<file path="config.mk">
export PLATFORM = ihp-sg13g2
export DESIGN_NAME = seq_divider_flat
export DESIGN_NICKNAME = d
export VERILOG_FILES = /design/src/rtl/seq_divider_if.sv /design/src/rtl/seq_divider.sv /design/src/flat_wrapper.sv
export SDC_FILE = /design/constraint.sdc
export NUM_CORES = 1
export LEC_CHECK = 0
export BUFFER_PORTS_ARGS = -buffer_cell sg13g2_buf_2
export CORE_AREA = 18 18 94 97
export CTS_CLUSTER_DIAMETER = 50
export DETAILED_ROUTE_END_ITERATION = 16
export DIE_AREA = 0 0 112 115
export PLACE_DENSITY = 0.69
export SLEW_MARGIN = 20
export SYNTH_ARGS = -nofsm -noshare
export SYNTH_HDL_FRONTEND = slang
export SYNTH_SLANG_ARGS = --single-unit
</file>
<file path="constraint.sdc">
create_clock -name clk -period 1.5 [get_ports clk]
set_input_delay 0.15 -clock clk [delete_from_list [all_inputs] [get_ports clk]]
set_output_delay 0.15 -clock clk [all_outputs]
set_load 0.005 [all_outputs]
</file>
<file path="src/rtl/seq_divider_if.sv">
// Start/done handshake bundle between a requester and the sequential divider.
interface seq_divider_if #(
  parameter int WIDTH = 4
);
  logic             start;
  logic [WIDTH-1:0] dividend;
  logic [WIDTH-1:0] divisor;
  logic             busy;
  logic             done;
  logic [WIDTH-1:0] quotient;
  logic [WIDTH-1:0] remainder;
  logic             div_by_zero;

  modport master (
    output start, dividend, divisor,
    input  busy, done, quotient, remainder, div_by_zero
  );

  modport slave (
    input  start, dividend, divisor,
    output busy, done, quotient, remainder, div_by_zero
  );
endinterface

</file>
<file path="src/rtl/seq_divider.sv">
// Unsigned restoring divider producing one quotient bit per clock.
// state  | meaning
// IDLE   | waiting for start; results held
// CALC   | restoring shift/subtract steps, WIDTH edges
// DONE   | one-cycle done pulse; results valid
module seq_divider #(
  parameter int WIDTH = 4
) (
  input  logic         clk,
  input  logic         rst,
  seq_divider_if.slave bus
);
  localparam int CW = $clog2(WIDTH + 1);

  typedef enum logic [1:0] {S_IDLE, S_CALC, S_DONE} state_t;

  state_t           state_q, state_d;
  logic [WIDTH:0]   a_q, a_d;
  logic [WIDTH-1:0] q_q, q_d;
  logic [WIDTH-1:0] d_q, d_d;
  logic [CW-1:0]    cnt_q, cnt_d;
  logic [WIDTH-1:0] quo_q, quo_d;
  logic [WIDTH-1:0] rem_q, rem_d;
  logic             dbz_q, dbz_d;
  logic             busy_q, busy_d;
  logic             done_q, done_d;
  logic [WIDTH:0]   a_sh;
  logic [WIDTH:0]   diff;

  always_comb begin
    state_d = state_q;
    a_d     = a_q;
    q_d     = q_q;
    d_d     = d_q;
    cnt_d   = cnt_q;
    quo_d   = quo_q;
    rem_d   = rem_q;
    dbz_d   = dbz_q;
    a_sh    = (a_q << 1) | {{WIDTH{1'b0}}, q_q[WIDTH-1]};
    diff    = a_sh - {1'b0, d_q};
    case (state_q)
      S_IDLE: begin
        if (bus.start) begin
          if (bus.divisor != '0) begin
            state_d = S_CALC;
            a_d     = '0;
            q_d     = bus.dividend;
            d_d     = bus.divisor;
            cnt_d   = CW'(WIDTH);
          end else begin
            state_d = S_DONE;
            quo_d   = '1;
            rem_d   = bus.dividend;
            dbz_d   = 1'b1;
          end
        end
      end
      S_CALC: begin
        // diff sign bit clear means the trial subtraction fits
        if (!diff[WIDTH]) begin
          a_d = diff;
          q_d = {q_q[WIDTH-2:0], 1'b1};
        end else begin
          a_d = a_sh;
          q_d = {q_q[WIDTH-2:0], 1'b0};
        end
        cnt_d = cnt_q - CW'(1);
        if (cnt_q == CW'(1)) begin
          state_d = S_DONE;
          quo_d   = q_d;
          rem_d   = a_d[WIDTH-1:0];
          dbz_d   = 1'b0;
        end
      end
      S_DONE:  state_d = S_IDLE;
      default: state_d = S_IDLE;
    endcase
    busy_d = (state_d != S_IDLE);
    done_d = (state_d == S_DONE);
  end

  always_ff @(posedge clk) begin
    if (rst) begin
      state_q <= S_IDLE;
      a_q     <= '0;
      q_q     <= '0;
      d_q     <= '0;
      cnt_q   <= '0;
      quo_q   <= '0;
      rem_q   <= '0;
      dbz_q   <= 1'b0;
      busy_q  <= 1'b0;
      done_q  <= 1'b0;
    end else begin
      state_q <= state_d;
      a_q     <= a_d;
      q_q     <= q_d;
      d_q     <= d_d;
      cnt_q   <= cnt_d;
      quo_q   <= quo_d;
      rem_q   <= rem_d;
      dbz_q   <= dbz_d;
      busy_q  <= busy_d;
      done_q  <= done_d;
    end
  end

  assign bus.busy        = busy_q;
  assign bus.done        = done_q;
  assign bus.quotient    = quo_q;
  assign bus.remainder   = rem_q;
  assign bus.div_by_zero = dbz_q;
endmodule
</file>
<file path="src/flat_wrapper.sv">
// flat-port wrapper written by rule: the top's interface ports become plain ports
module seq_divider_flat 
#(
  parameter int WIDTH = 4
)
  (clk, rst, bus_start, bus_dividend, bus_divisor, bus_busy, bus_done, bus_quotient, bus_remainder, bus_div_by_zero);
  seq_divider_if #(.WIDTH(WIDTH)) bus_i ();
  input  logic clk;
  input  logic rst;
  input wire logic [$bits(bus_i.start)-1:0] bus_start;
  input wire logic [$bits(bus_i.dividend)-1:0] bus_dividend;
  input wire logic [$bits(bus_i.divisor)-1:0] bus_divisor;
  output wire logic [$bits(bus_i.busy)-1:0] bus_busy;
  output wire logic [$bits(bus_i.done)-1:0] bus_done;
  output wire logic [$bits(bus_i.quotient)-1:0] bus_quotient;
  output wire logic [$bits(bus_i.remainder)-1:0] bus_remainder;
  output wire logic [$bits(bus_i.div_by_zero)-1:0] bus_div_by_zero;
  assign bus_i.start = bus_start;
  assign bus_i.dividend = bus_dividend;
  assign bus_i.divisor = bus_divisor;
  assign bus_busy = bus_i.busy;
  assign bus_done = bus_i.done;
  assign bus_quotient = bus_i.quotient;
  assign bus_remainder = bus_i.remainder;
  assign bus_div_by_zero = bus_i.div_by_zero;
  seq_divider #(.WIDTH(WIDTH)) u_core (.clk(clk), .rst(rst), .bus(bus_i));
endmodule
</file>
==> results of run 1 <==
## worst max path at each step
stage                                   end  slack [ns]  cells past startpoint
CTS                 u_core.bus.remainder[0]        0.16                      6
finish              u_core.bus.remainder[0]        0.14                      6
global route        u_core.bus.remainder[1]       0.007                      6
floorplan           u_core.bus.remainder[0]        0.36                      6
detailed placement  u_core.bus.remainder[0]        0.18                      6
global placement              u_core.a_q[1]        0.25                      6
## critical path, delay by kind of cell, from the launching register on
kind / cells / cell delay (ns)
flip-flops: 1 / 0.23
AO/OA/AOI/OAI: 3 / 0.39
XOR/XNOR: 1 / 0.25
AND/OR/NAND/NOR: 2 / 0.37
## synthesized netlist by cell type (all sizes together)
| master | n | area share [%] |
|---|---|---|
| dfrbpq | 27 | 48 |
| a21oi | 24 | 8.1 |
| nand2 | 19 | 5.0 |
| nor2 | 14 | 3.7 |
| nor3 | 12 | 4.5 |
| nand3 | 9 | 3.0 |
| nor2b | 8 | 2.8 |
| inv | 7 | 1.5 |
| o21ai | 7 | 2.3 |
| buf | 6 | 3.0 |
| xnor2 | 6 | 3.2 |
| nand2b | 5 | 1.6 |
| and2 | 4 | 1.3 |
| a21o | 3 | 1.4 |
| a221oi | 3 | 1.6 |
| a22oi | 3 | 1.2 |
| mux2 | 3 | 2.0 |
| nand3b | 3 | 1.4 |
| nand4 | 3 | 1.2 |
| nor4 | 2 | 0.79 |
| or2 | 2 | 0.66 |
| and3 | 1 | 0.46 |
| and4 | 1 | 0.59 |
| or4 | 1 | 0.53 |
| tiehi | 1 | 0.26 |
## stage by stage
| stage | instance area (um^2) | util (%) |
|---|---|---|
| after floorplan | 2940 | - |
| after global placement | 3130 | 54.9 |
| after detailed placement | 3130 | 54.9 |
| after CTS | 3210 | 56.3 |
| after global routing | 3210 | 56.3 |
| final | 3210 | 56.3 |
## report_power, final
part,switching [uW],internal [uW]
clock,148,125
combinational,107,76.2
sequential,25.3,1020
## final cells by class
class                           instances  area (um^2)  share of cell area, %
Clock buffer                            5         72.6                   2.26
Multi-Input combinational cell        133         1300                   40.5
Tie cell                               27          196                   6.11
Timing Repair Buffer                   32          270                   8.43
Clock inverter                          1         5.44                  0.170
Sequential cell                        27         1320                   41.3
Inverter                                7         39.9                   1.25
## logic make-up (layout without fill, tap and decap cells)
kind of cell / after synthesis / after routing / synth area share (%)
multiplexers: 3 / 3 / 1.98
buffers and inverters: 13 / 45 / 4.42
AO/OA/AOI/OAI: 40 / 40 / 14.6
AND/OR/NAND/NOR: 84 / 84 / 27.5
XOR/XNOR: 6 / 6 / 3.17
other: 1 / 27 / 0.264
flip-flops: 27 / 27 / 48.1
## state kept, by name, indices dropped and copies added, names as in the netlist
register,cells
u_core.bus.remainder,4
u_core.d_q,4
u_core.bus.quotient,4
u_core.a_q,4
u_core.bus.div_by_zero,1
u_core.q_q,4
u_core.bus.busy,1
u_core.state_q,2
u_core.cnt_q,3
## cells in the final DEF (no fill, tap or decap)
master	netlist	routed
nor2_1	14	14
nor4_1	2	2
and3_1	1	1
nor3_2	2	2
a21oi_2	1	1
nand2_1	19	19
buf_2	0	21
inv_2	1	1
nand2b_1	5	5
buf_1	2	11
or4_1	1	1
a21oi_1	23	23
and2_1	4	4
nand3_1	9	9
tiehi	1	27
xnor2_1	6	6
a22oi_1	3	3
inv_1	6	7
buf_4	3	5
a221oi_1	3	3
nand4_1	3	3
nor2b_2	1	1
nor3_1	10	10
o21ai_1	7	7
or2_1	2	2
nand3b_1	3	3
dfrbpq_1	27	27
and4_2	1	1
nor2b_1	7	7
a21o_1	3	3
mux2_1	3	3
## per-layer routing
metal	part of all wire, %	vias to the layer above	track usage (%)
Metal5	0	-	0
Metal4	2.0	0	0
Metal3	39	25	7.64
Metal2	59	582	16.8
Metal1	-	719	-
==> run metrics, run 1 <==
gp weighted congestion 0.454; nets between 200 and 250; hold_buf cts 0; max cap viols 0; Pleak between 0.15 and 0.2 uW; WL per Instance 21.4 um; relative slew slack 87.1%; Die Y roughly 120 um; largest net degree at the start of global routing 9; post-DR vias/cell 5.72; 1st-pass router iterations 4; clock skew 0.00361 ns; Tcrit/Tclk final 90.8%; hold path endpoint u_core.q_q[3]; GRT Resource Usage Total under 10%; Clk Latency, worst-skew pair 0.19 ns; Initial Util 48.3%; Final min period 1.36 ns; Non-Filler Instances 232; CP startpoint u_core.d_q[2]; CP required 1.57 ns; Synth Instances 174; Setup TNS 0 ns; CP max FO 6; ant diodes 0; critical path capture point type flop; reg2reg start u_core.d_q[2]; #FFs+latches synth 27; WS Path Type reg2reg; reg2reg setup slack 0.14 ns; count of final setup violators 0; status finished clean; power consumption about 1500 uW; Filler Cells Inserted 329; max incr delay on CP about 0.25 ns; fmax around 0.73 GHz; Worst Hold Class in2reg; Metal3 wire len 1.93 mm; PwrDens 470 nW/um^2; Yosys warnings 1; # Post-CTS Setup Buffers 0; CTS buffer count 5; Cell Area, Synth 2750 um^2; Via Count 1326; Remaining DRCs 0; crit start category flop; post-synth cell types 31; pre-CTS setup slack approximately 0.18 ns; clk sink count 27; hold_ws ~0.14 ns; H-tree levels 2; Die Width between 100 and 150 um; R2R cell count 6; CP max stage cell xnor2_1; layout cell share with drive strength beyond 1 13.8%; core area roughly 5700 um^2; VDD IR max roughly 0.0036 V; Buffers on Ports 21; vias in the first global route 1372; fin. max-slew vios 0; Metal4 wire len 97 um; hold depth 2; Worst Path Arrival 1.44 ns; syn_area_per_cell between 15 and 20 um^2; I/O pin cnt 22; DR iter-0 viols 130; worst setup margin 0.137 ns; DP Wirelength 4.01 mm; Row Count 20; Clock Path Buffers 2; max-fanout violation count 0; antenna viol nets, final 0; Layout area overhead 16.6%; n_taps 0; placed cell count 226; Metal2 wire length 2.94 mm; final wirelength slightly below 5 mm; Worst R2R End u_core.bus.remainder[0]; endpoints failing hold 0; GRT overflow 0; first-pass GRT wire length slightly above 8 mm; Post-CTS Resized 0; unrepaired setup endpoints after global routing false; Clock transition at path regs 0.05 ns; register area share after synthesis approximately half; Root Buffer buf_4; clock tree from TritonCTS built; hold path start rst; die footprint 12900 um^2; initial antenna violation count 0; Worst Tran Pin Value between 0.3 and 0.4 ns; Critical Path, Cell by Cell nand2b_1 -> a221oi_1 -> a21oi_1 -> xnor2_1 -> and4_2 -> o21ai_1
(Power assumes the default switching activity.)
==> run 2, diff against run 1 <==
--- a/config.mk
+++ b/config.mk
@@ -10,7 +10,7 @@
 export CTS_CLUSTER_DIAMETER = 50
 export DETAILED_ROUTE_END_ITERATION = 16
 export DIE_AREA = 0 0 112 115
-export PLACE_DENSITY = 0.69
+export PLACE_DENSITY = 0.72
 export SLEW_MARGIN = 20
 export SYNTH_ARGS = -nofsm -noshare
 export SYNTH_HDL_FRONTEND = slang
==> constraint.sdc (replaced) <==
create_clock -name clk -period 1.2 [get_ports clk]
set_input_delay 0.12 -clock clk [delete_from_list [all_inputs] [get_ports clk]]
set_output_delay 0.12 -clock clk [all_outputs]
set_load 0.005 [all_outputs]
==> run metrics, run 2 (synthesis gave the netlist of run 1 again) <==
Critical Path, Cell by Cell nand2b_1 -> a221oi_1 -> a21oi_1 -> xnor2_1 -> buf_2 -> mux2_1 -> a21oi_1; ant diodes 0 (unchanged); commonest non-fill, non-tap cell in the layout tiehi; crit start category flop; fmax 0.856 GHz (+17%); Remaining DRCs 0 (unchanged); Worst Path Buf+Inv 1 (+1); Clk Latency, worst-skew pair 0.20 ns (about the same); die footprint 12900 um^2 (unchanged); unrepaired setup endpoints after global routing true; Layout area overhead 21.4%; Via Count 1406 (+6.0%); Filler Cells Inserted 334 (+1.5%); final wirelength 4.98 mm (+0.38%); layout cell share with drive strength beyond 1 16.5% (+2.7 points); Worst Tran Pin Value 0.193 ns (-0.131 ns); CP required 1.27 ns (-0.30 ns); Initial Util 48.3% (unchanged); CP max stage cell dfrbpq_2; GRT overflow 0 (unchanged); Cell Area, Placed 3220 um^2 (+2.9%); hold_buf cts 0 (unchanged); gp weighted congestion 0.453 (-0.29%); VDD IR max 0.00768 V (+120%); Seq. cell area 1330 um^2 (+0.55%); Multi-input gate area 1300 um^2 (+0.42%); Final Cell Area 3340 um^2 (+4.2%); post-DR vias/cell 5.67 (-0.81%); n_taps 0 (unchanged); Clock Path Buffers 2 (unchanged); CTS buffer count 5 (unchanged); antenna viol nets, final 0 (unchanged); switching share of power 18.8% (+0.14 points); most frequent cells in the layout 27 x tiehi, 24 x buf_2, 24 x buf_1; DR iter-0 viols 108 (-17%); I/O pin cnt 22 (unchanged); 1st-pass router iterations 4 (unchanged); CP dominant cell by count a21oi_1; Clock transition at path regs 0.05 ns (about the same); Seq pwr share 68.5% (-1.2 points); DP Wirelength 3.98 mm (-0.79%); H-tree levels 2 (unchanged); Die Width 112 um (unchanged); GRT Resource Usage Total 5.86% (+0.082 points); Sw Pwr 358 uW (+28%); count of final setup violators 0 (unchanged); clock tree from TritonCTS built; Row Count 20 (unchanged); initial antenna violation count 0 (unchanged); Die Y 115 um (unchanged); WL per Instance 20.1 um (-6.1%); max cap viols 0 (unchanged); WS Path Type reg2reg; CP max FO 4 (-2); combinational share of power 13.4% (+1.3 points); core area 5700 um^2 (unchanged); Setup TNS 0 ns (unchanged); placed cell count 238 (+5.3%); relative slew slack 92.3% (+5.2 points); Non-Filler Instances 248 (+6.9%); clock skew 0.00374 ns (+0.000128 ns); status finished clean; Tcrit/Tclk final 97.4% (+6.5 points); PwrDens 572 nW/um^2 (+22%); power consumption 1910 uW (+27%); Layout Utilization 58.6% (+2.4 points); first-pass GRT wire length 8.32 mm (+1.5%); critical path capture point type flop; Worst Hold Class in2reg; Metal3 wire len 1.95 mm (+1.1%); nets 260 (+6.6%); largest net degree at the start of global routing 9 (unchanged); reg2reg setup slack 0.03 ns (-0.11 ns); fin. max-slew vios 0 (unchanged); max incr delay on CP 0.19 ns (-0.06 ns); Buffers on Ports 21 (unchanged); CP delay by family, top compound AO/OA/AOI/OAI gates; Pleak 0.158 uW (-4.9%); clock power share 18.1% (about the same); Root Buffer buf_4; Metal4 wire len 133 um (+37%); endpoints failing hold 0 (unchanged); Int Power 1550 uW (+27%); Worst Path Arrival 1.24 ns (-0.20 ns); max-fanout violation count 0 (unchanged); clk sink count 27 (unchanged); Final min period 1.17 ns (-0.194 ns); Metal2 wire length 2.89 mm (-1.7%); vias in the first global route 1426 (+3.9%)
==> run 2: power groups by stage <==
stage,combinational [uW],sequential [uW],clock (uW)
finish,257,1310,345
global route,289,1310,392
CTS,247,1310,357
detailed placement,244,1320,0
global placement,241,1320,0
floorplan,169,1320,0
==> run 2: cell type report <==
cell class	instances	area share (%)
Clock buffer	5	2.17
Timing Repair Buffer	48	11.7
Multi-Input combinational cell	133	39.1
Sequential cell	27	39.8
Clock inverter	1	0.163
Inverter	7	1.20
Tie cell	27	5.87
==> run 2: path summary, 6_finish.rpt <==
kind                           startpoint                      end  cells after the start
setup / recovery            u_core.d_q[2]            u_core.a_q[1]                      7
hold / removal                        rst        u_core.state_q[1]                      2
setup reg to reg            u_core.d_q[2]            u_core.a_q[1]                      7
hold reg to reg   u_core.bus.remainder[0]  u_core.bus.remainder[0]                      2
==> run 2: stage by stage <==
stage	setup WS (ns)	hold WS (ns)
3_5_place_dp	0.0166	0.300
2_1_floorplan	0.0551	0.193
5_1_grt	-0.0637	0.103
6_report	0.0315	0.110
3_3_place_gp	0.0545	0.288
4_1_cts	0.00404	0.105
==> run 2: what timing repair did <==
item                       4_1_cts  5_1_grt
setup endpoints to repair        3       10
pin swaps                        2        4
gates resized for setup          0        6
setup buffers                    1        3
==> run 2: per-layer routing <==
layer	vias up	GRT usage, %	part of all wire [%]
Metal2	623	16.3	58
Metal1	755	-	-
Metal3	26	8.27	39
Metal4	2	0	2.7
Metal5	-	0	0.26
==> run 3, diff against run 2 <==
--- a/config.mk
+++ b/config.mk
@@ -6,11 +6,13 @@
 export NUM_CORES = 1
 export LEC_CHECK = 0
 export BUFFER_PORTS_ARGS = -buffer_cell sg13g2_buf_2
-export CORE_AREA = 18 18 94 97
+export CELL_PAD_IN_SITES_DETAIL_PLACEMENT = 1
+export CELL_PAD_IN_SITES_GLOBAL_PLACEMENT = 1
+export CORE_AREA = 18 18 101 104
 export CTS_CLUSTER_DIAMETER = 50
 export DETAILED_ROUTE_END_ITERATION = 16
-export DIE_AREA = 0 0 112 115
-export PLACE_DENSITY = 0.72
+export DIE_AREA = 0 0 119 122
+export PLACE_DENSITY = 0.75
 export SLEW_MARGIN = 20
 export SYNTH_ARGS = -nofsm -noshare
 export SYNTH_HDL_FRONTEND = slang
==> run metrics, run 3 (synthesis gave the netlist of run 1 again) <==
unrepaired setup endpoints after global routing true; Pleak 0.206 uW (+30%); pre-CTS setup slack -0.0128 ns (-0.0294 ns); Non-Filler Instances 251 (+1.2%); hold_ws 0.101 ns (-0.00919 ns); layout cell share with drive strength beyond 1 17.5% (+1.0 points); violated checks negative setup slack; WS Path Type reg2reg; CP max stage cell dfrbpq_1; n_taps 0 (unchanged); CP max FO 4 (unchanged); DP Wirelength 4.82 mm (+21%); Via Count 1446 (+2.8%); Critical Path, Cell by Cell nor2b_1 -> a221oi_1 -> a21oi_1 -> xnor2_1 -> buf_2 -> a21o_1 -> nand3_1; global route hottest layer Metal2; largest net degree at the start of global routing 9 (unchanged); max cap viols 0 (unchanged); Initial Util 40.1% (-8.2 points); Root Buffer buf_4; grt Metal3 use 7.56% (-0.71 points); max-fanout violation count 0 (unchanged); Metal4 Track Usage GR 0% (unchanged); worst setup margin -0.0125 ns (-0.0439 ns); CP required 1.28 ns (about the same); GRT overflow 0 (unchanged); GRT Resource Usage Total 5.93% (+0.068 points); DR iter-0 viols 66 (-39%); VDD IR max 0.00336 V (-56%); Die Width 119 um (+6.3%); Final min period 1.21 ns (+0.0439 ns); vias in the first global route 1486 (+4.2%); initial antenna violation count 0 (unchanged); R2R cell count 7 (unchanged); PwrDens 572 nW/um^2 (about the same); count of final setup violators 1 (+1); crit start category flop; Worst Tran Pin Value 0.191 ns (-0.00248 ns); Worst Path Arrival 1.29 ns (+0.05 ns); grt Metal2 use 17.6% (+1.3 points); antenna viol nets, final 0 (unchanged); placed cell count 241 (+1.3%); commonest non-fill, non-tap cell in the layout tiehi; Layout area overhead 23.2%; Clk Latency, worst-skew pair 0.20 ns (about the same); endpoints failing hold 0 (unchanged); first-pass GRT wire length 9.45 mm (+14%); nets 263 (+1.2%); core area 6870 um^2 (+21%); Clock Path Buffers 2 (unchanged); WL per Instance 23.8 um (+18%); clock skew 0.00732 ns (+0.00358 ns); Clock transition at path regs 0.05 ns (about the same); die footprint 14500 um^2 (+13%); Tcrit/Tclk final 101% (+3.7 points); Die Y 122 um (+6.1%); hold depth 3 (+1); Row Count 22 (+10%); CTS buffer count 5 (unchanged); Buffers on Ports 21 (unchanged); I/O pin cnt 22 (unchanged); final wirelength 5.97 mm (+20%); gp weighted congestion 0.454 (+0.15%); clock tree from TritonCTS built; max incr delay on CP 0.22 ns (+0.03 ns); Remaining DRCs 0 (unchanged); ant diodes 0 (unchanged); Worst Hold Class in2reg; fin. max-slew vios 0 (unchanged); H-tree levels 2 (unchanged); critical path capture point type flop; status finished with violations; 1st-pass router iterations 4 (unchanged); fmax 0.825 GHz (-3.6%); clk sink count 27 (unchanged); relative slew slack 92.4% (+0.099 points); most frequent cells in the layout 27 x tiehi, 26 x buf_2, 25 x dfrbpq_1; post-DR vias/cell 5.76 (+1.6%); power consumption 1940 uW (+1.4%); hold_buf cts 0 (unchanged)
run 3: cell types whose count changed in the layout (fill, tap and decap cells not counted), sizes merged:
cell | before | now
buf | 53 | 56
run 3: where the power goes:
group	internal, uW	switching [uW]	total, uW
registers	1280	24.1	1300
clock network	157	201	359
logic	115	158	273
total	1550	384	1940
run 3: path summary, 6_finish.rpt:
kind	from	end	slack (ns)
worst max-delay path	u_core.a_q[0]	u_core.a_q[0]	-0.01
worst max register to register	u_core.a_q[0]	u_core.a_q[0]	-0.01
worst min-delay path	bus_divisor[2]	u_core.d_q[2]	0.10
worst min register to register	u_core.bus.remainder[0]	u_core.bus.remainder[0]	0.32
run 3: critical path: cells and delay by family (launching register included):
kind,cells,cell delay [ns]
AOI/OAI and AO/OA,3,0.40
DFF,1,0.22
xor gates and xnor gates,1,0.18
buffers and inverters,1,0.15
and+or+nand+nor,2,0.13
run 3: repair_timing:
item	CTS	global route
setup endpoints to repair	4	10
setup buffers	3	1
pin swaps	4	3
resized for setup	4	5
gates cloned	0	0
run 3: stage by stage:
step / TNS [ns] / instance area, um^2 / utilization (%)
after global routing: -0.470 / 3390 / 49.3
after CTS: -0.00117 / 3360 / 49.0
after floorplan: 0 / 2940 / -
after detailed placement: -0.0128 / 3260 / 47.4
final: -0.0125 / 3390 / 49.3
after global placement: 0 / 3260 / 47.4
run 3: metal layers:
layer   wire (um)  part of all wire (%)  vias up
Metal2       3760                    63      674
Metal1          -                     -      758
Metal3       2160                    36       14
Metal5          0                     0        -
Metal4         44                  0.74        0
run 3: final cells by class:
| class | count | area [um^2] |
|---|---|---|
| clock buffers | 5 | 72.6 |
| multi-input cells | 133 | 1310 |
| tie cells | 27 | 196 |
| inverters | 7 | 41.7 |
| flip-flops and latches | 27 | 1330 |
| clock inverters | 1 | 5.44 |
| fillers | 498 | 3480 |
| repair buffers | 51 | 434 |
